Note: the PDK is modified. The flow below ran on ASAP7 with modified .lib files, in which the cells' delays, pin capacitances and power were randomly rescaled. The results are therefore not those of the original ASAP7. The other PDK files (.lef, .gds, wire RC) are unchanged.

$ cat src/rtl/cdb_arbiter_pkg.sv
// cdb_arbiter_pkg
// Shared definitions for the result broadcast bus arbiter.
//   RENAME_W_DEF / DATA_W_DEF : default tag and value widths
//   src_e                     : cdb_src encoding (SRC_ALU = 0, SRC_LSB = 1)
//   result_t                  : packed {rename, value} result at default widths
package cdb_arbiter_pkg;

  localparam int RENAME_W_DEF = 4;
  localparam int DATA_W_DEF   = 32;

  typedef enum logic {
    SRC_ALU = 1'b0,
    SRC_LSB = 1'b1
  } src_e;

  typedef struct packed {
    logic [RENAME_W_DEF-1:0] rename;
    logic [DATA_W_DEF-1:0]   value;
  } result_t;

endpackage

$ cat src/rtl/cdb_arbiter_fifo.sv
// result_fifo
// Small circular FIFO holding results from one producer until the bus
// arbiter drains them. Full/empty come straight from the registered count.
// Ports:
//   clk, rst      : rising-edge clock, asynchronous active-low reset
//   push, din     : enqueue din at the edge (ignored when full or clearing)
//   pop           : drop the head at the edge (ignored when empty or clearing)
//   clear         : synchronous flush of pointers and count
//   head          : oldest entry (undefined when empty)
//   full, empty   : count == DEPTH / count == 0
module result_fifo
  import cdb_arbiter_pkg::*;
#(
  parameter int DEPTH = 4,
  parameter int WIDTH = 36
) (
  input  logic             clk,
  input  logic             rst,
  input  logic             push,
  input  logic             pop,
  input  logic             clear,
  input  logic [WIDTH-1:0] din,
  output logic [WIDTH-1:0] head,
  output logic             full,
  output logic             empty
);

  localparam int PW = $clog2(DEPTH);
  localparam int CW = PW + 1;
  localparam logic [CW-1:0] FULL_CNT = CW'(DEPTH);

  logic [WIDTH-1:0] mem [DEPTH];
  logic [PW-1:0]    wr_ptr;
  logic [PW-1:0]    rd_ptr;
  logic [CW-1:0]    count;
  logic             push_ok;
  logic             pop_ok;

  // A push into a full FIFO is dropped even if a pop happens in the same
  // cycle: full is a registered view of the count, not of next state.
  assign push_ok = push && !full && !clear;
  assign pop_ok  = pop && !empty && !clear;

  always_ff @(posedge clk or negedge rst) begin
    if (!rst) begin
      wr_ptr <= '0;
      rd_ptr <= '0;
      count  <= '0;
    end else if (clear) begin
      wr_ptr <= '0;
      rd_ptr <= '0;
      count  <= '0;
    end else begin
      if (push_ok) wr_ptr <= wr_ptr + PW'(1);
      if (pop_ok)  rd_ptr <= rd_ptr + PW'(1);
      case ({push_ok, pop_ok})
        2'b10:   count <= count + CW'(1);
        2'b01:   count <= count - CW'(1);
        default: count <= count;
      endcase
    end
  end

  // Storage needs no reset; only the pointers and count define validity.
  always_ff @(posedge clk) begin
    if (push_ok) mem[wr_ptr] <= din;
  end

  assign head  = mem[rd_ptr];
  assign full  = (count == FULL_CNT);
  assign empty = (count == '0);

endmodule

$ cat src/rtl/cdb_arbiter.sv
// cdb_arbiter
// Shares the single result broadcast bus between the ALU and the load/store
// buffer. Each producer fills a private result_fifo; a round-robin arbiter
// drains one result per cycle onto the bus.
// Optional feature macro: CDB_ARB_BYPASS_EN
//   When defined, a source whose FIFO is empty and that wins arbitration
//   broadcasts its incoming result in the same cycle without enqueueing it.
// Ports:
//   clk, rst                          : clock, asynchronous active-low reset
//   rdy                               : global enable, low freezes all state
//   clear                             : synchronous flush of both FIFOs
//   alu_valid/alu_rename/alu_value    : ALU result input
//   alu_full                          : ALU FIFO holds DEPTH entries
//   lsb_valid/lsb_rename/lsb_value    : load result input
//   lsb_full                          : LSB FIFO holds DEPTH entries
//   cdb_valid/cdb_rename/cdb_value    : broadcast bus (zero when idle)
//   cdb_src                           : 0 = ALU, 1 = LSB
module cdb_arbiter
  import cdb_arbiter_pkg::*;
#(
  parameter int DEPTH    = 4,
  parameter int RENAME_W = RENAME_W_DEF,
  parameter int DATA_W   = DATA_W_DEF
) (
  input  logic                clk,
  input  logic                rst,
  input  logic                rdy,
  input  logic                clear,
  input  logic                alu_valid,
  input  logic [RENAME_W-1:0] alu_rename,
  input  logic [DATA_W-1:0]   alu_value,
  output logic                alu_full,
  input  logic                lsb_valid,
  input  logic [RENAME_W-1:0] lsb_rename,
  input  logic [DATA_W-1:0]   lsb_value,
  output logic                lsb_full,
  output logic                cdb_valid,
  output logic [RENAME_W-1:0] cdb_rename,
  output logic [DATA_W-1:0]   cdb_value,
  output logic                cdb_src
);

  localparam int W = RENAME_W + DATA_W;

  logic [W-1:0] alu_head;
  logic [W-1:0] lsb_head;
  logic         alu_empty;
  logic         lsb_empty;
  logic         alu_push;
  logic         lsb_push;
  logic         alu_pop;
  logic         lsb_pop;
  logic         alu_cand;
  logic         lsb_cand;
  logic         alu_byp;
  logic         lsb_byp;
  logic         grant_any;
  logic         bus_on;
  logic         fifo_clear;
  src_e         grant_src;
  src_e         last_grant;
  logic [W-1:0] grant_data;

  // Arbitration candidates: a non-empty FIFO head, or with bypass enabled
  // an incoming result arriving at an empty FIFO.
`ifdef CDB_ARB_BYPASS_EN
  assign alu_cand = !alu_empty || alu_valid;
  assign lsb_cand = !lsb_empty || lsb_valid;
`else
  assign alu_cand = !alu_empty;
  assign lsb_cand = !lsb_empty;
`endif

  // Round-robin: on a tie the source not granted last wins.
  always_comb begin
    grant_src = SRC_ALU;
    if (alu_cand && lsb_cand) begin
      grant_src = (last_grant == SRC_LSB) ? SRC_ALU : SRC_LSB;
    end else if (lsb_cand) begin
      grant_src = SRC_LSB;
    end
  end

  assign grant_any = alu_cand || lsb_cand;
  assign bus_on    = rdy && !clear && grant_any;

  // A granted source with an empty FIFO can only be a bypass candidate.
`ifdef CDB_ARB_BYPASS_EN
  assign alu_byp = bus_on && (grant_src == SRC_ALU) && alu_empty;
  assign lsb_byp = bus_on && (grant_src == SRC_LSB) && lsb_empty;
`else
  assign alu_byp = 1'b0;
  assign lsb_byp = 1'b0;
`endif

  always_comb begin
    grant_data = '0;
    if (grant_src == SRC_ALU) begin
      grant_data = alu_byp ? {alu_rename, alu_value} : alu_head;
    end else begin
      grant_data = lsb_byp ? {lsb_rename, lsb_value} : lsb_head;
    end
  end

  // A bypassed result is consumed by the bus, so it must not also enqueue.
  assign alu_push = alu_valid && !alu_full && rdy && !clear && !alu_byp;
  assign lsb_push = lsb_valid && !lsb_full && rdy && !clear && !lsb_byp;
  assign alu_pop  = bus_on && (grant_src == SRC_ALU) && !alu_byp;
  assign lsb_pop  = bus_on && (grant_src == SRC_LSB) && !lsb_byp;

  // With rdy low every register holds, so the flush waits for rdy as well.
  assign fifo_clear = clear && rdy;

  result_fifo #(
    .DEPTH (DEPTH),
    .WIDTH (W)
  ) u_alu_fifo (
    .clk   (clk),
    .rst   (rst),
    .push  (alu_push),
    .pop   (alu_pop),
    .clear (fifo_clear),
    .din   ({alu_rename, alu_value}),
    .head  (alu_head),
    .full  (alu_full),
    .empty (alu_empty)
  );

  result_fifo #(
    .DEPTH (DEPTH),
    .WIDTH (W)
  ) u_lsb_fifo (
    .clk   (clk),
    .rst   (rst),
    .push  (lsb_push),
    .pop   (lsb_pop),
    .clear (fifo_clear),
    .din   ({lsb_rename, lsb_value}),
    .head  (lsb_head),
    .full  (lsb_full),
    .empty (lsb_empty)
  );

  // Reset favours the ALU on the first tie; a flush keeps the history.
  always_ff @(posedge clk or negedge rst) begin
    if (!rst) begin
      last_grant <= SRC_LSB;
    end else if (bus_on) begin
      last_grant <= grant_src;
    end
  end

  assign cdb_valid  = bus_on;
  assign cdb_src    = bus_on ? logic'(grant_src) : 1'b0;
  assign cdb_rename = bus_on ? grant_data[W-1 -: RENAME_W] : '0;
  assign cdb_value  = bus_on ? grant_data[DATA_W-1:0] : '0;

endmodule
$ cat config.mk
export PLATFORM = asap7
export DESIGN_NAME = cdb_arbiter
export DESIGN_NICKNAME = d
export VERILOG_FILES = /design/src/rtl/cdb_arbiter_pkg.sv /design/src/rtl/cdb_arbiter_fifo.sv /design/src/rtl/cdb_arbiter.sv
export SDC_FILE = /design/constraint.sdc
export NUM_CORES = 1
export LEC_CHECK = 0
export CORE_UTILIZATION = 50
export CORNER = TC
export DETAILED_ROUTE_END_ITERATION = 6
export DONT_BUFFER_PORTS = 1
export PLACE_DENSITY = 0.64
export SLEW_MARGIN = 25
export SYNTH_ARGS = -nofsm -noshare
export SYNTH_HDL_FRONTEND = slang
export SYNTH_SLANG_ARGS = --single-unit
export TC_NLDM_LIB_FILES = /design/modified/asap7sc7p5t_AO_RVT_TT_nldm_211120.lib /design/modified/asap7sc7p5t_INVBUF_RVT_TT_nldm_220122.lib /design/modified/asap7sc7p5t_OA_RVT_TT_nldm_211120.lib /design/modified/asap7sc7p5t_SIMPLE_RVT_TT_nldm_211120.lib /design/modified/asap7sc7p5t_SEQ_RVT_TT_nldm_220123.lib
$ cat constraint.sdc
# times in ps, capacitances in fF
create_clock -name clk -period 700 [get_ports clk]
set_clock_uncertainty 15 [all_clocks]
set_input_delay 70 -clock clk [delete_from_list [all_inputs] [get_ports clk]]
set_output_delay 70 -clock clk [all_outputs]
set_load 10 [all_outputs]
$ cat asap7_excerpts/config.mk
# Some lines of asap7/config.mk
# The design's config.mk overrides what is set with ?=.
export DONT_USE_CELLS          = *x1p*_ASAP7* *xp*_ASAP7*
export DONT_USE_CELLS          += SDF* ICG*
export IO_PLACER_H             ?= M4
export IO_PLACER_V             ?= M5
export PLACE_DENSITY ?= 0.60
export MIN_ROUTING_LAYER       ?= M2
export MIN_CLK_ROUTING_LAYER   ?= M4
export MAX_ROUTING_LAYER       ?= M7
$ cat asap7_excerpts/tech.lef
# Some lines of asap7/lef/asap7_tech_1x_201209.lef
LAYER M1
  TYPE ROUTING ;
  DIRECTION VERTICAL ;
  PITCH 0.036 ;
  WIDTH 0.018 ;
END M1
LAYER M2
  TYPE ROUTING ;
  DIRECTION HORIZONTAL ;
  WIDTH 0.018 ;
  PITCH 0.045 0.036 ;
END M2
LAYER M3
  TYPE ROUTING ;
  DIRECTION VERTICAL ;
  PITCH 0.036 ;
  WIDTH 0.018 ;
END M3
LAYER M4
  TYPE ROUTING ;
  DIRECTION HORIZONTAL ;
  PITCH 0.048 ;
  WIDTH 0.024 ;
END M4
LAYER M5
  TYPE ROUTING ;
  DIRECTION VERTICAL ;
  PITCH 0.048 ;
  WIDTH 0.024 ;
END M5
LAYER M6
  TYPE ROUTING ;
  DIRECTION HORIZONTAL ;
  PITCH 0.064 ;
  WIDTH 0.032 ;
END M6
LAYER M7
  TYPE ROUTING ;
  DIRECTION VERTICAL ;
  PITCH 0.064 ;
  WIDTH 0.032 ;
  TYPE ROUTING ;
  DIRECTION VERTICAL ;
END M7
# Some lines of asap7/lef/asap7sc7p5t_28_R_1x_220121a.lef
SITE asap7sc7p5t
  CLASS CORE ;
  SIZE 0.054 BY 0.270 ;
END asap7sc7p5t
$ cat asap7_excerpts/setRC.tcl
# Some lines of asap7/setRC.tcl
# Resistance in kohm and capacitance in fF, per um of wire. Final timing uses extracted values instead.
set_layer_rc -layer M2 -resistance 4.62311E-02 -capacitance 1.84542E-01
set_layer_rc -layer M3 -resistance 3.63251E-02 -capacitance 1.53955E-01
set_layer_rc -layer M4 -resistance 2.03083E-02 -capacitance 1.89434E-01
set_layer_rc -layer M5 -resistance 1.93005E-02 -capacitance 1.71593E-01
set_layer_rc -layer M6 -resistance 1.18619E-02 -capacitance 1.76146E-01
set_layer_rc -layer M7 -resistance 1.25311E-02 -capacitance 1.47030E-01
set_wire_rc -signal -resistance 3.23151E-02 -capacitance 1.73323E-01
set_wire_rc -clock -resistance 5.13971E-02 -capacitance 1.44549E-01
$ cat asap7_excerpts/modified/cells.lib
/* modified .lib: these are not the original PDK's values */
/* An excerpt, not the whole library; the values are the modified ones that the flow read. Cells:
   for some kinds of gate, the type with the most instances after synthesis of the first run. It
   also covers part of the worst setup path after synthesis of the first run. Some of that path's
   arcs have their delay table, with only the index points near the path's slews and loads. The
   other tables are samples, cut to their first index points. All files have the units and
   conditions of the first. Other cells, attributes and tables are omitted. */
/* /design/modified/asap7sc7p5t_AO_RVT_TT_nldm_211120.lib (modified) */
library (asap7sc7p5t_AO_RVT_TT_nldm_211120) {
  delay_model : table_lookup;
  capacitive_load_unit (1,ff);
  leakage_power_unit : "1pW";
  time_unit : "1ps";
  voltage_unit : "1V";
  nom_voltage : 0.7;
  lu_table_template (delay_template_7x7_x1) {
    variable_1 : input_net_transition;
    variable_2 : total_output_net_capacitance;
  }
  power_lut_template (power_template_7x7_x1) {
    variable_1 : input_transition_time;
    variable_2 : total_output_net_capacitance;
  }
  cell (AO21x1_ASAP7_75t_R) {
    area : 0.08748;
    leakage_power () {
      value : 289.986;
    }
    pin (Y) {
      direction : output;
      function : "(A1 * A2) + (B)";
      internal_power () {
        related_pin : "B";
        when : "(!A1 * !A2)";
        rise_power (power_template_7x7_x1) {
          index_1 ("5, 10, 20");
          index_2 ("0.72, 1.44");
          values ( \
            "0.0555896, 0.0578193", \
            "0.0533016, 0.0554053", \
            "0.0510598, 0.0528328" \
          );
        }
      }
    }
    pin (A1) {
      direction : input;
      capacitance : 0.389217;
    }
    pin (A2) {
      direction : input;
      capacitance : 0.399014;
    }
    pin (B) {
      direction : input;
      capacitance : 0.399516;
    }
  }
  cell (AOI211x1_ASAP7_75t_R) {
    area : 0.17496;
    pin (Y) {
      direction : output;
      function : "(!A1 * !B * !C) + (!A2 * !B * !C)";
      timing () {
        related_pin : "A2";
        timing_sense : negative_unate;
        timing_type : combinational;
        cell_fall (delay_template_7x7_x1) {
          index_1 ("40, 80");
          index_2 ("1.44, 2.88, 5.76");
          values ( \
            "31.2555, 39.9666, 57.0741", \
            "41.257, 52.2516, 71.0523" \
          );
        }
      }
    }
    pin (A1) {
      direction : input;
      capacitance : 0.574946;
    }
    pin (A2) {
      direction : input;
      capacitance : 0.633541;
    }
    pin (B) {
      direction : input;
      capacitance : 0.61647;
    }
    pin (C) {
      direction : input;
      capacitance : 0.674933;
    }
  }
}
/* /design/modified/asap7sc7p5t_INVBUF_RVT_TT_nldm_220122.lib (modified) */
library (asap7sc7p5t_INVBUF_RVT_TT_nldm_211120) {
  lu_table_template (delay_template_7x7_x1) {
    variable_1 : input_net_transition;
    variable_2 : total_output_net_capacitance;
  }
  cell (BUFx2_ASAP7_75t_R) {
    area : 0.0729;
    leakage_power () {
      value : 291.952;
    }
    pin (Y) {
      direction : output;
      function : "A";
      timing () {
        related_pin : "A";
        timing_sense : positive_unate;
        timing_type : combinational;
        cell_fall (delay_template_7x7_x1) {
          index_1 ("5, 10, 20, 40, 80, 160");
          index_2 ("2.88, 5.76, 11.52");
          values ( \
            "26.0364, 32.4044, 44.115", \
            "28.1019, 34.4706, 46.1818", \
            "32.4511, 38.7388, 50.5734", \
            "40.4401, 46.8339, 58.5923", \
            "51.4791, 58.202, 70.0873", \
            "66.7978, 74.0077, 86.1934" \
          );
        }
      }
    }
    pin (A) {
      direction : input;
      capacitance : 0.443452;
    }
  }
  cell (INVx1_ASAP7_75t_R) {
    area : 0.04374;
    leakage_power () {
      value : 82.8773;
    }
    pin (Y) {
      direction : output;
      function : "!A";
      timing () {
        related_pin : "A";
        timing_sense : negative_unate;
        timing_type : combinational;
        cell_rise (delay_template_7x7_x1) {
          index_1 ("5, 10, 20");
          index_2 ("0.72, 1.44");
          values ( \
            "9.32465, 13.2857", \
            "11.7441, 15.6815", \
            "15.6508, 20.6126" \
          );
        }
      }
    }
    pin (A) {
      direction : input;
      capacitance : 0.458747;
    }
  }
}
/* /design/modified/asap7sc7p5t_OA_RVT_TT_nldm_211120.lib (modified) */
library (asap7sc7p5t_OA_RVT_TT_nldm_211120) {
  lu_table_template (delay_template_7x7_x1) {
    variable_1 : input_net_transition;
    variable_2 : total_output_net_capacitance;
  }
  cell (OAI21x1_ASAP7_75t_R) {
    area : 0.11664;
    leakage_power () {
      value : 274.567;
    }
    pin (Y) {
      direction : output;
      function : "(!A1 * !A2) + (!B)";
      timing () {
        related_pin : "A1";
        timing_sense : negative_unate;
        timing_type : combinational;
        cell_rise (delay_template_7x7_x1) {
          index_1 ("5, 10, 20");
          index_2 ("0.72, 1.44");
          values ( \
            "11.0548, 14.1041", \
            "12.678, 15.7579", \
            "16.0449, 19.2846" \
          );
        }
      }
    }
    pin (A1) {
      direction : input;
      capacitance : 0.978912;
    }
    pin (A2) {
      direction : input;
      capacitance : 0.838197;
    }
    pin (B) {
      direction : input;
      capacitance : 1.10061;
    }
  }
}
/* /design/modified/asap7sc7p5t_SIMPLE_RVT_TT_nldm_211120.lib (modified) */
library (asap7sc7p5t_SIMPLE_RVT_TT_nldm_211120) {
  lu_table_template (delay_template_7x7_x1) {
    variable_1 : input_net_transition;
    variable_2 : total_output_net_capacitance;
  }
  power_lut_template (power_template_7x7_x1) {
    variable_1 : input_transition_time;
    variable_2 : total_output_net_capacitance;
  }
  cell (AND3x1_ASAP7_75t_R) {
    area : 0.08748;
    leakage_power () {
      value : 133.003;
    }
    pin (Y) {
      direction : output;
      function : "(A * B * C)";
      timing () {
        related_pin : "A";
        timing_sense : positive_unate;
        timing_type : combinational;
        cell_rise (delay_template_7x7_x1) {
          index_1 ("5, 10, 20");
          index_2 ("0.72, 1.44");
          values ( \
            "21.6842, 25.4287", \
            "22.967, 26.7584", \
            "25.8044, 29.4869" \
          );
        }
      }
    }
    pin (A) {
      direction : input;
      capacitance : 0.501292;
    }
    pin (B) {
      direction : input;
      capacitance : 0.470063;
    }
    pin (C) {
      direction : input;
      capacitance : 0.469446;
    }
  }
  cell (NAND2x1_ASAP7_75t_R) {
    area : 0.08748;
    leakage_power () {
      value : 112.22;
    }
    pin (Y) {
      direction : output;
      function : "(!A) + (!B)";
    }
    pin (A) {
      direction : input;
      capacitance : 0.712932;
    }
    pin (B) {
      direction : input;
      capacitance : 0.713038;
    }
  }
  cell (NAND3x1_ASAP7_75t_R) {
    area : 0.16038;
    pin (Y) {
      direction : output;
      function : "(!A) + (!B) + (!C)";
      timing () {
        related_pin : "B";
        timing_sense : negative_unate;
        timing_type : combinational;
        cell_rise (delay_template_7x7_x1) {
          index_1 ("20, 40, 80");
          index_2 ("1.44, 2.88");
          values ( \
            "26.1582, 33.598", \
            "34.8913, 43.0779", \
            "47.6979, 58.8443" \
          );
        }
      }
    }
    pin (A) {
      direction : input;
      capacitance : 0.931378;
    }
    pin (B) {
      direction : input;
      capacitance : 0.907438;
    }
    pin (C) {
      direction : input;
      capacitance : 0.86976;
    }
  }
  cell (NOR2x1_ASAP7_75t_R) {
    area : 0.08748;
    leakage_power () {
      value : 137.045;
    }
    pin (Y) {
      direction : output;
      function : "(!A * !B)";
      timing () {
        related_pin : "A";
        timing_sense : negative_unate;
        timing_type : combinational;
        cell_rise (delay_template_7x7_x1) {
          index_1 ("5, 10");
          index_2 ("0.72, 1.44");
          values ( \
            "12.5348, 16.324", \
            "14.5655, 18.3847" \
          );
        }
      }
      internal_power () {
        related_pin : "B";
        rise_power (power_template_7x7_x1) {
          index_1 ("5, 10");
          index_2 ("0.72, 1.44");
          values ( \
            "0.189307, 0.193017", \
            "0.183305, 0.189014" \
          );
        }
      }
    }
    pin (A) {
      direction : input;
      capacitance : 0.730993;
    }
    pin (B) {
      direction : input;
      capacitance : 0.742541;
    }
  }
  cell (OR2x2_ASAP7_75t_R) {
    area : 0.08748;
    leakage_power () {
      value : 336.417;
    }
    pin (Y) {
      direction : output;
      function : "(A) + (B)";
      timing () {
        related_pin : "A";
        timing_sense : positive_unate;
        timing_type : combinational;
        cell_rise (delay_template_7x7_x1) {
          index_1 ("5, 10, 20");
          index_2 ("1.44, 2.88, 5.76");
          values ( \
            "21.4936, 25.4128, 32.4238", \
            "23.543, 27.4807, 34.4949", \
            "27.4549, 31.3418, 38.3531" \
          );
        }
      }
    }
    pin (A) {
      direction : input;
      capacitance : 0.390172;
    }
    pin (B) {
      direction : input;
      capacitance : 0.400988;
    }
  }
  cell (TIEHIx1_ASAP7_75t_R) {
    area : 0.04374;
    leakage_power () {
      value : 2.06056;
    }
    pin (H) {
      direction : output;
      function : "1";
    }
  }
  cell (XNOR2x2_ASAP7_75t_R) {
    area : 0.16038;
    leakage_power () {
      value : 333.517;
    }
    pin (Y) {
      direction : output;
      function : "(A * B) + (!A * !B)";
      timing () {
        related_pin : "A";
        timing_sense : positive_unate;
        timing_type : combinational;
        when : "B";
        cell_rise (delay_template_7x7_x1) {
          index_1 ("5, 10");
          index_2 ("1.44, 2.88");
          values ( \
            "27.9301, 32.6437", \
            "29.4028, 34.1157" \
          );
        }
      }
    }
    pin (A) {
      direction : input;
      capacitance : 0.826757;
    }
    pin (B) {
      direction : input;
      capacitance : 0.799296;
    }
  }
}
/* /design/modified/asap7sc7p5t_SEQ_RVT_TT_nldm_220123.lib (modified) */
library (asap7sc7p5t_SEQ_RVT_TT_nldm_220123) {
  lu_table_template (delay_template_7x7) {
    variable_1 : input_net_transition;
    variable_2 : total_output_net_capacitance;
  }
  power_lut_template (passive_power_template_7x1) {
    variable_1 : input_transition_time;
  }
  cell (DFFASRHQNx1_ASAP7_75t_R) {
    area : 0.37908;
    pin (QN) {
      direction : output;
      function : "IQN";
      timing () {
        related_pin : "CLK";
        timing_sense : non_unate;
        timing_type : rising_edge;
        cell_fall (delay_template_7x7) {
          index_1 ("5, 10");
          index_2 ("1.44, 2.88, 5.76, 11.52");
          values ( \
            "68.5969, 79.315, 95.1615, 120.667", \
            "70.6323, 81.3556, 97.2019, 122.713" \
          );
        }
      }
    }
    pin (CLK) {
      direction : input;
      capacitance : 0.337916;
    }
    pin (D) {
      direction : input;
      capacitance : 0.410026;
    }
    pin (RESETN) {
      direction : input;
      capacitance : 0.540047;
    }
    pin (SETN) {
      direction : input;
      capacitance : 0.787999;
    }
    ff (IQN,IQNN) {
      clear : "!SETN";
      clocked_on : "CLK";
      next_state : "!D";
      preset : "!RESETN";
    }
  }
  cell (DFFHQNx1_ASAP7_75t_R) {
    area : 0.2916;
    leakage_power () {
      value : 549.071;
    }
    pin (QN) {
      direction : output;
      function : "IQN";
    }
    pin (CLK) {
      direction : input;
      capacitance : 0.346557;
      internal_power () {
        when : "(!D * !QN)";
        fall_power (passive_power_template_7x1) {
          index_1 ("5, 10");
          values ( \
            "0.499238, 0.496252" \
          );
        }
      }
    }
    pin (D) {
      direction : input;
      capacitance : 0.40794;
    }
    ff (IQN,IQNN) {
      clocked_on : "CLK";
      next_state : "!D";
    }
  }
}
Results with the modified .lib:
; Use of the excerpt's cells after synthesis of the first run
[synth_cells_by_type]
columns = lib_cell, count, area_um2
row1 = AO21x1, 365, 31.930
row2 = NOR2x1, 289, 25.282
row3 = DFFHQNx1, 288, 83.981
row4 = BUFx2, 256, 18.662
row5 = INVx1, 84, 3.674
row6 = OAI21x1, 76, 8.865
row7 = NAND2x1, 76, 6.648
row8 = OR2x2, 72, 6.299
row9 = DFFASRHQNx1, 15, 5.686
row10 = AND3x1, 10, 0.875
row11 = XNOR2x2, 5, 0.802
row12 = AOI211x1, 1, 0.175
row13 = NAND3x1, 1, 0.160
row14 = TIEHIx1, 1, 0.044
row15 = types not in the excerpt (24), 347, 39.614
row16 = all cells, 1886, 232.697

; Slew, load and delay along the worst setup path after synthesis of the first run
; Ideal clock, no wire load.
[synth_path_start]
path_kind = reg2out
launch_clock_arrival_ps = 0.0
[synth_path_arcs]
columns = lib_cell, pins, edges, input_transition_ps, load_cap_fF, arc_delay_ps, out_arrival_ps
row1 = DFFASRHQNx1, CLK->QN, rise->fall, 0.0, 4.12, 84.1, 84.1
row2 = NAND3x1, B->Y, fall->rise, 54.3, 2.28, 44.9, 129.0
row3 = AOI211x1, A2->Y, rise->fall, 51.2, 4.58, 53.8, 182.8
row4 = BUFx2, A->Y, fall->fall, 74.3, 4.37, 53.4, 236.1
row5 = AO22x1, B2->Y, fall->fall, 25.8, 0.44, 29.8, 266.0
row6 = BUFx2, A->Y, fall->fall, 9.8, 10.00, 43.0, 309.0
[synth_path_end]
arrival_time_ps = 309.0
required_time_ps = 615.0
setup_slack_ps = 306.0

Results with the modified .lib:
==> results of run 1 <==
## synthesized netlist by cell type (all sizes together)
library cell,count
OA211,73
NAND2,79
INV,86
TIEHI,1
NOR2,290
OR3,5
DFFASRHQN,15
AND5,1
AOI211,1
AND4,6
DFFHQN,288
AND2,10
BUF,447
AO21,365
AO31,1
OAI21,76
OR2,73
OA21,7
OR4,2
AO22,36
NOR3,2
AOI21,2
XNOR2,7
NAND3,1
AND3,11
OAI22,1
## metrics by stage
stage,util [%],cell area (um^2),setup slack [ps],power [mW],cells
global route,50.1,230,95.8,2.14,1959
detailed placement,43.5,200,227,1.67,1626
global placement,43.5,200,232,1.66,1626
CTS,49.7,229,113,2.06,1949
floorplan,-,233,306,1.81,1900
finish,50.1,230,110,2.06,1959
## critical path, stage by stage, from the launching register on
cell and delay, ps:
DFFASRHQNx1 94, NAND3x1 51, AND4x1 99, BUFx3 70, AO22x1 75
## layout make-up
| class | count | area share (%) |
|---|---|---|
| multi-input combinational | 1049 | 43.2 |
| sequential | 303 | 38.9 |
| timing repair buffer | 316 | 10.7 |
| clock buffer | 29 | 3.12 |
| tap | 158 | 2.00 |
| inverter | 86 | 1.66 |
| tie | 15 | 0.285 |
| clock inverter | 3 | 0.133 |
## registers in the layout (all words and copies together) (netlist names)
| signal | flops |
|---|---|
| u_alu_fifo.mem | 144 |
| u_lsb_fifo.mem | 144 |
| u_alu_fifo.count | 3 |
| u_lsb_fifo.count | 3 |
| u_alu_fifo.rd_ptr | 2 |
| u_alu_fifo.wr_ptr | 2 |
| u_lsb_fifo.rd_ptr | 2 |
| u_lsb_fifo.wr_ptr | 2 |
| last_grant | 1 |
## routing by layer
| metal | GRT usage, % | vias to the layer above |
|---|---|---|
| M1 | - | 5634 |
| M2 | 23.3 | 7532 |
| M3 | 18.3 | 605 |
| M4 | 1.39 | 112 |
| M5 | 1.78 | 0 |
| M6 | 0 | 0 |
| M7 | 0 | - |
## where the power goes
part,total (mW),switching [mW],internal [mW]
clock,0.329,0.147,0.181
combinational,0.796,0.440,0.356
sequential,0.938,0.138,0.799
total,2.06,0.725,1.34
## cells by family (layout without fill, tap and decap cells)
logic type / count (synthesis) / in the layout / share of synthesized area [%]
and+or+nand+nor: 480 / 480 / 18.4
DFF: 303 / 303 / 38.5
xor gates and xnor gates: 7 / 7 / 0.495
buffers and inverters: 533 / 434 / 18.7
other: 1 / 15 / 0.0188
AOI/OAI and AO/OA: 562 / 562 / 23.9
## final timing paths
check / slack, ps / endpoint / from / depth (start not counted)
setup / recovery: 110 / cdb_value[6] / u_lsb_fifo.count[0] / 4
hold / removal: 2 / u_alu_fifo.mem[0][22] / alu_value[22] / 3
setup reg to reg: 216 / u_lsb_fifo.mem[1][7] / u_lsb_fifo.count[0] / 7
hold reg to reg: 56 / last_grant / last_grant / 1
max in group asynchronous: 606 / last_grant / rst / 4
min in group asynchronous: 10 / u_lsb_fifo.wr_ptr[0] / rst / 4
==> results.json, run 1 <==
{
  "run_status": "finished, final reports clean",
  "grt_max_degree": 111,
  "yosys-top-cells-area": "DFFHQNx1 (36%), AO21x1 (14%), NOR2x1 (11%), BUFx2 (8.0%), BUFx3 (5.7%)",
  "min_path_type": "input port to flop",
  "syn_to_final_growth_pct": -1.03,
  "min_period_over_period_pct": 84.2,
  "totalWireLength_um": 4330,
  "ant_nets": 0,
  "drt_pass1_iterations": 4,
  "fin_hold_ws_ps": 2.31,
  "overflow": 0,
  "critPathMaxFanout": 29,
  "layout_common_cells": "AO21x1 (365), BUFx2 (300), NOR2x1 (289), DFFHQNx1 (288), INVx1 (83)",
  "worstSetupPathType": "flop to output pin",
  "setup_tns_ps": 0,
  "rsz0062_at_grt": "false",
  "synth_seq_area_share_pct": 38.5,
  "port_buffers": 0,
  "regArea_um2": 89.7,
  "via_per_inst": 7.09,
  "place_hpwl_um": 2620,
  "fp-row-count": 79,
  "top_layer": "M5",
  "m2_length_um": 1900,
  "die_y_um": 23.6,
  "worst_setup_path_end_kind": "output pin",
  "ys_ff_latch": 303,
  "cp.required_ps": 615,
  "grt_pass1_vias": 12584,
  "ir_drop_mv": 3.48,
  "maxCapViolations": 0,
  "max_freq_mhz": 1700,
  "ys_types": 38,
  "leakagePower_nw": 430,
  "powerDensity_nw_per_um2": 8950,
  "slew_headroom_pct": 29.8,
  "syn-cell-area_um2": 233,
  "num_vias": 13883,
  "grt_pass1_wl_um": 6680,
  "start_util_pct": 50.6,
  "ctsHtreeMaxLevel": 1,
  "gp_congestion": 0.560,
  "die_x_um": 23.6,
  "drv_slew": 0,
  "cts_tree": "done",
  "final_common_cell": "AO21x1",
  "syn_area_per_cell_um2": 0.123,
  "synth_area_leader_cell": "DFFHQNx1",
  "cp.arrival_ps": 505,
  "period_needed_ps": 590,
  "clockBufferDepth": 3,
  "fin_nets": 1868,
  "clk_pin_slew_ps": 17,
  "core_um2": 460,
  "root_buffer": "BUFx8",
  "grt_usage_pct": 9.19,
  "post-cts-setup-buffers": 0,
  "start_kind": "flop",
  "dieArea_um2": 556,
  "setup_viol": 0,
  "ctsResizeCount": 0,
  "pin_count": 118,
  "multi_input_area_um2": 99.5,
  "wl_m4_um": 254,
  "num_antenna_cells": 0,
  "synth_top_cell_area_share_pct": 36.1,
  "hold_violations": 0,
  "yosysWarningCount": 1,
  "wl_per_cell_um": 2.21,
  "drt-initial-drc-count": 339,
  "cts.sinks": 303,
  "tightestPinTransition_ps": 225,
  "clk-insertion-delay-late_ps": 104,
  "syn_inst": 1886,
  "cts_buffers": 19,
  "fill_cells": 2395,
  "wl_m3_um": 2050,
  "cts_hold_buf": 291,
  "remaining_drc_errors": 0,
  "drive_gt1_share_pct": 29.2
}
(Power assumes the default switching activity.)
==> run 2: changes to the inputs <==
- clock period: 700 -> 580 ps (I/O delays scaled with it)
Results with the modified .lib:
==> results.json, run 2 (synthesized netlist as in run 1, its figures left out) <==
{
  "setup_viol": 0,
  "grt_pass1_vias": 12995,
  "final_common_cell": "AO21x1",
  "powerDensity_nw_per_um2": 10700,
  "num_antenna_cells": 0,
  "reg_top3": "u_alu_fifo.mem: 144 flops, u_lsb_fifo.mem: 144 flops",
  "pin_count": 118,
  "tightestPinTransition_ps": 204,
  "wl_per_cell_um": 2.13,
  "grt_pass1_wl_um": 6770,
  "worst_setup_path_end_kind": "output pin",
  "hold_violations": 0,
  "multi_input_area_um2": 99.5,
  "slowest_delay_ps": 93,
  "cts_buffers": 18,
  "maxCapViolations": 0,
  "wl_m4_um": 305,
  "clk_pin_slew_ps": 17,
  "drv_slew": 0,
  "grt_usage_pct": 9.21,
  "crit_start": "u_lsb_fifo.count[0]",
  "period_needed_ps": 542,
  "start_kind": "flop",
  "r2r-start": "u_lsb_fifo.count[0]",
  "die_y_um": 23.6,
  "drt-initial-drc-count": 278,
  "fill_cells": 2361,
  "worstSetupPathType": "flop to output pin",
  "dpl.cell_count": 1666,
  "clockBufferDepth": 3,
  "drive_gt1_share_pct": 31.5,
  "dieArea_um2": 556,
  "totalWireLength_um": 4310,
  "fin_nets": 1927,
  "critPathMaxFanout": 32,
  "clk-insertion-delay-late_ps": 103,
  "cp.arrival_ps": 469,
  "fin_hold_ws_ps": 3.55,
  "drt_pass1_iterations": 4,
  "cp_slowest_cell": "DFFASRHQNx1",
  "place_hpwl_um": 2680,
  "remaining_drc_errors": 0,
  "power_mw": 2.52,
  "ctsResizeCount": 0,
  "max_freq_mhz": 1850,
  "num_vias": 14065,
  "slew_headroom_pct": 36.1,
  "layout_common_cells": "AO21x1 (365), BUFx2 (328), NOR2x1 (289), DFFHQNx1 (288), INVx1 (83)",
  "syn_to_final_growth_pct": 1.52,
  "grt_max_degree": 111,
  "critPathBufInv": 2,
  "ir_drop_mv": 5.99,
  "port_buffers": 0,
  "via_per_inst": 6.97,
  "core_um2": 460,
  "gp_congestion": 0.578,
  "root_buffer": "BUFx8",
  "overflow": 0,
  "post-cts-setup-buffers": 0,
  "min_path_type": "input port to flop",
  "fin_cells": 2018,
  "regArea_um2": 89.7,
  "start_util_pct": 50.6,
  "ant_nets": 0,
  "fin_area_um2": 236,
  "placed_cell_area_um2": 206,
  "worstPathCellList": "NAND3x1, AOI211x1, BUFx3, AO22x1, BUFx6f",
  "setup_tns_ps": 0,
  "rsz0062_at_grt": "false",
  "run_status": "finished, final reports clean",
  "cts.sinks": 303,
  "min_from": "alu_value[7]",
  "fp-row-count": 79,
  "wl_m3_um": 1970,
  "m2_length_um": 1910,
  "leakagePower_nw": 455,
  "ctsHtreeMaxLevel": 1,
  "min_period_over_period_pct": 93.4,
  "die_x_um": 23.6,
  "cts_tree": "done",
  "path_delay_family": "compound AO/OA/AOI/OAI gates",
  "cp.required_ps": 507
}
==> run 2: area by class of cell <==
class	count	area share, %
inverter	86	1.62
sequential	303	38.0
tap	158	1.95
multi-input combinational	1049	42.1
clock buffer	31	3.02
tie	15	0.278
timing repair buffer	376	13.1
==> run 2: layer usage <==
metal | track usage (%) | vias to the layer above | part of all wire, %
M7 | 0 | - | 0
M6 | 0 | 0 | 0
M5 | 1.77 | 0 | 2.6
M4 | 1.76 | 104 | 7.1
M3 | 17.9 | 604 | 46
M2 | 23.6 | 7605 | 44
M1 | - | 5752 | -
==> run 2: path summary, 6_finish.rpt <==
path / end / slack (ps) / cells after the start
min in group asynchronous: u_lsb_fifo.count[2] / 19 / 5
hold reg to reg: last_grant / 56 / 1
setup reg to reg: u_lsb_fifo.mem[3][3] / 138 / 7
max in group asynchronous: last_grant / 478 / 5
hold / removal: u_alu_fifo.mem[3][7] / 4 / 4
setup / recovery: cdb_value[13] / 38 / 5
==> run 2: report_power, final <==
group          leakage [nW]  switching, mW  internal, mW
logic                   272          0.529         0.472
clock network          23.1          0.172         0.213
registers               160          0.169         0.965
==> run 2: worst reg2reg max path, stage by stage (launching register included) <==
cell         delay, ps
DFFASRHQNx1         93
NAND2x2             36
OA21x2              40
AND4x1             101
BUFx6f              69
NOR2x1              32
AO21x1              26
BUFx2               22
==> run 2: what timing repair did <==
item | 4_1_cts | 5_1_grt
setup endpoints to repair | 0 | 0
hold buffers | 318 | 3
hold endpoints to repair | 318 | 3
==> run 2: per-stage QoR <==
step                setup WS (ps)  utilization (%)
finish                       38.3             51.4
global route                 21.5             51.4
CTS                          43.5             51.4
detailed placement            157             44.8
global placement              166             44.8
floorplan                     198                -
==> run 3: changes to the inputs <==
- CAP_MARGIN: unset -> 0
- HOLD_SLACK_MARGIN: unset -> 5.0
Results with the modified .lib:
==> results.json, run 3 (synthesized netlist as in run 1, its figures left out) <==
{
  "fp-row-count": 79,
  "grt_max_degree": 111,
  "drv_slew": 0,
  "remaining_drc_errors": 0,
  "ctsResizeCount": 0,
  "clk_pin_slew_ps": 17,
  "setup_ws_ps": 39.2,
  "critPathBufInv": 2,
  "cts_buffers": 18,
  "num_antenna_cells": 0,
  "die_x_um": 23.6,
  "place_ws_ps": 157,
  "cp.arrival_ps": 468,
  "cp.required_ps": 507,
  "min_period_over_period_pct": 93.2,
  "cp.depth": 5,
  "drive_gt1_share_pct": 34.3,
  "setup_viol": 0,
  "totalWireLength_um": 4350,
  "period_needed_ps": 541,
  "clockBufferDepth": 3,
  "dpl.cell_count": 1666,
  "num_vias": 14483,
  "ir_drop_mv": 6.15,
  "path_delay_family": "compound AO/OA/AOI/OAI gates",
  "via_per_inst": 6.90,
  "port_buffers": 0,
  "hold_violations": 0,
  "syn_to_final_growth_pct": 4.09,
  "power_mw": 2.55,
  "ctsHtreeMaxLevel": 1,
  "pin_count": 118,
  "fin_hold_ws_ps": 7.48,
  "layout_common_cells": "BUFx2 (410), AO21x1 (365), NOR2x1 (289), DFFHQNx1 (288), INVx1 (83)",
  "worstPathCellList": "NAND3x1, AOI211x1, BUFx3, AO22x1, BUFx6f",
  "rsz0062_at_grt": "false",
  "cts_tree": "done",
  "die_y_um": 23.6,
  "min_path_type": "input port to flop",
  "ant_nets": 0,
  "maxCapViolations": 0,
  "drt_pass1_iterations": 4,
  "leakagePower_nw": 469,
  "root_buffer": "BUFx8",
  "overflow": 0,
  "setup_tns_ps": 0,
  "cp_slowest_cell": "DFFASRHQNx1",
  "worst_setup_path_end_kind": "output pin",
  "run_status": "finished, final reports clean",
  "start_kind": "flop",
  "grt_pass1_wl_um": 6770,
  "slew_headroom_pct": 38.3,
  "tightestPinTransition_ps": 198,
  "dieArea_um2": 556,
  "clk-insertion-delay-late_ps": 103,
  "reg_top3": "u_alu_fifo.mem: 144 flops, u_lsb_fifo.mem: 144 flops",
  "wl_per_cell_um": 2.07,
  "final_common_cell": "BUFx2",
  "grt_pass1_vias": 12995,
  "place_hpwl_um": 2680,
  "holdPathStages": 4,
  "gp_congestion": 0.578,
  "start_util_pct": 50.6,
  "grt_usage_pct": 9.20,
  "slowest_delay_ps": 94,
  "fin_cells": 2100,
  "core_um2": 460,
  "max_freq_mhz": 1850,
  "drt-initial-drc-count": 317,
  "fin_nets": 2009,
  "critPathMaxFanout": 32,
  "reg2regPathDepth": 7,
  "powerDensity_nw_per_um2": 10500,
  "worstSetupPathType": "flop to output pin",
  "cts.sinks": 303
}
run 3: changes by cell type in the layout (fill, tap and decap cells not counted), sizes merged:
cell,change
BUF,+82
run 3: power breakdown:
group / leakage (nW) / switching [mW] / internal (mW)
clock: 23.1 / 0.171 / 0.213
sequential: 160 / 0.169 / 0.965
combinational: 285 / 0.537 / 0.493
run 3: worst reg2reg max path, delay by kind of cell, from the launching register on:
| family | cells | stage delay [ps] |
|---|---|---|
| DFF | 1 | 93 |
| AOI/OAI and AO/OA | 2 | 65 |
| and+or+nand+nor | 3 | 166 |
| buffers and inverters | 2 | 91 |
run 3: worst paths after layout:
path	start	to	slack, ps
min	alu_value[22]	u_alu_fifo.mem[2][22]	7
min reg2reg	last_grant	last_grant	56
max reg2reg	u_lsb_fifo.count[0]	u_lsb_fifo.mem[3][3]	141
min in group asynchronous	rst	u_lsb_fifo.count[0]	17
max in group asynchronous	rst	last_grant	479
max	u_lsb_fifo.count[0]	cdb_value[13]	39
run 3: area by class of cell:
type,count,area [um^2]
flip-flops and latches,303,89.7
repair buffers,458,36.8
inverters,86,3.82
well taps,158,4.61
multi-input cells,1049,99.5
fillers,2378,217
clock buffers,31,7.13
tie cells,15,0.656
run 3: stage by stage:
step                instance area, um^2  util [%]
floorplan                           233         -
global placement                    206      44.8
detailed placement                  206      44.8
CTS                                 238      51.7
global route                        242      52.7
finish                              242      52.7
run 3: what timing repair did:
item | 4_1_cts | 5_1_grt
setup buffers | 0 | 0
hold buffers | 341 | 62
hold endpoints to repair | 318 | 74
run 3: routing by layer:
metal	part of all wire (%)	wire length (um)	GRT usage (%)	vias to the layer above
M5	2.4	103	1.71	0
M4	7.2	314	1.80	105
M3	47	2030	17.9	640
M7	0	0	0	-
M2	44	1900	23.4	7821
M1	-	-	-	5917
M6	0	0	0	0
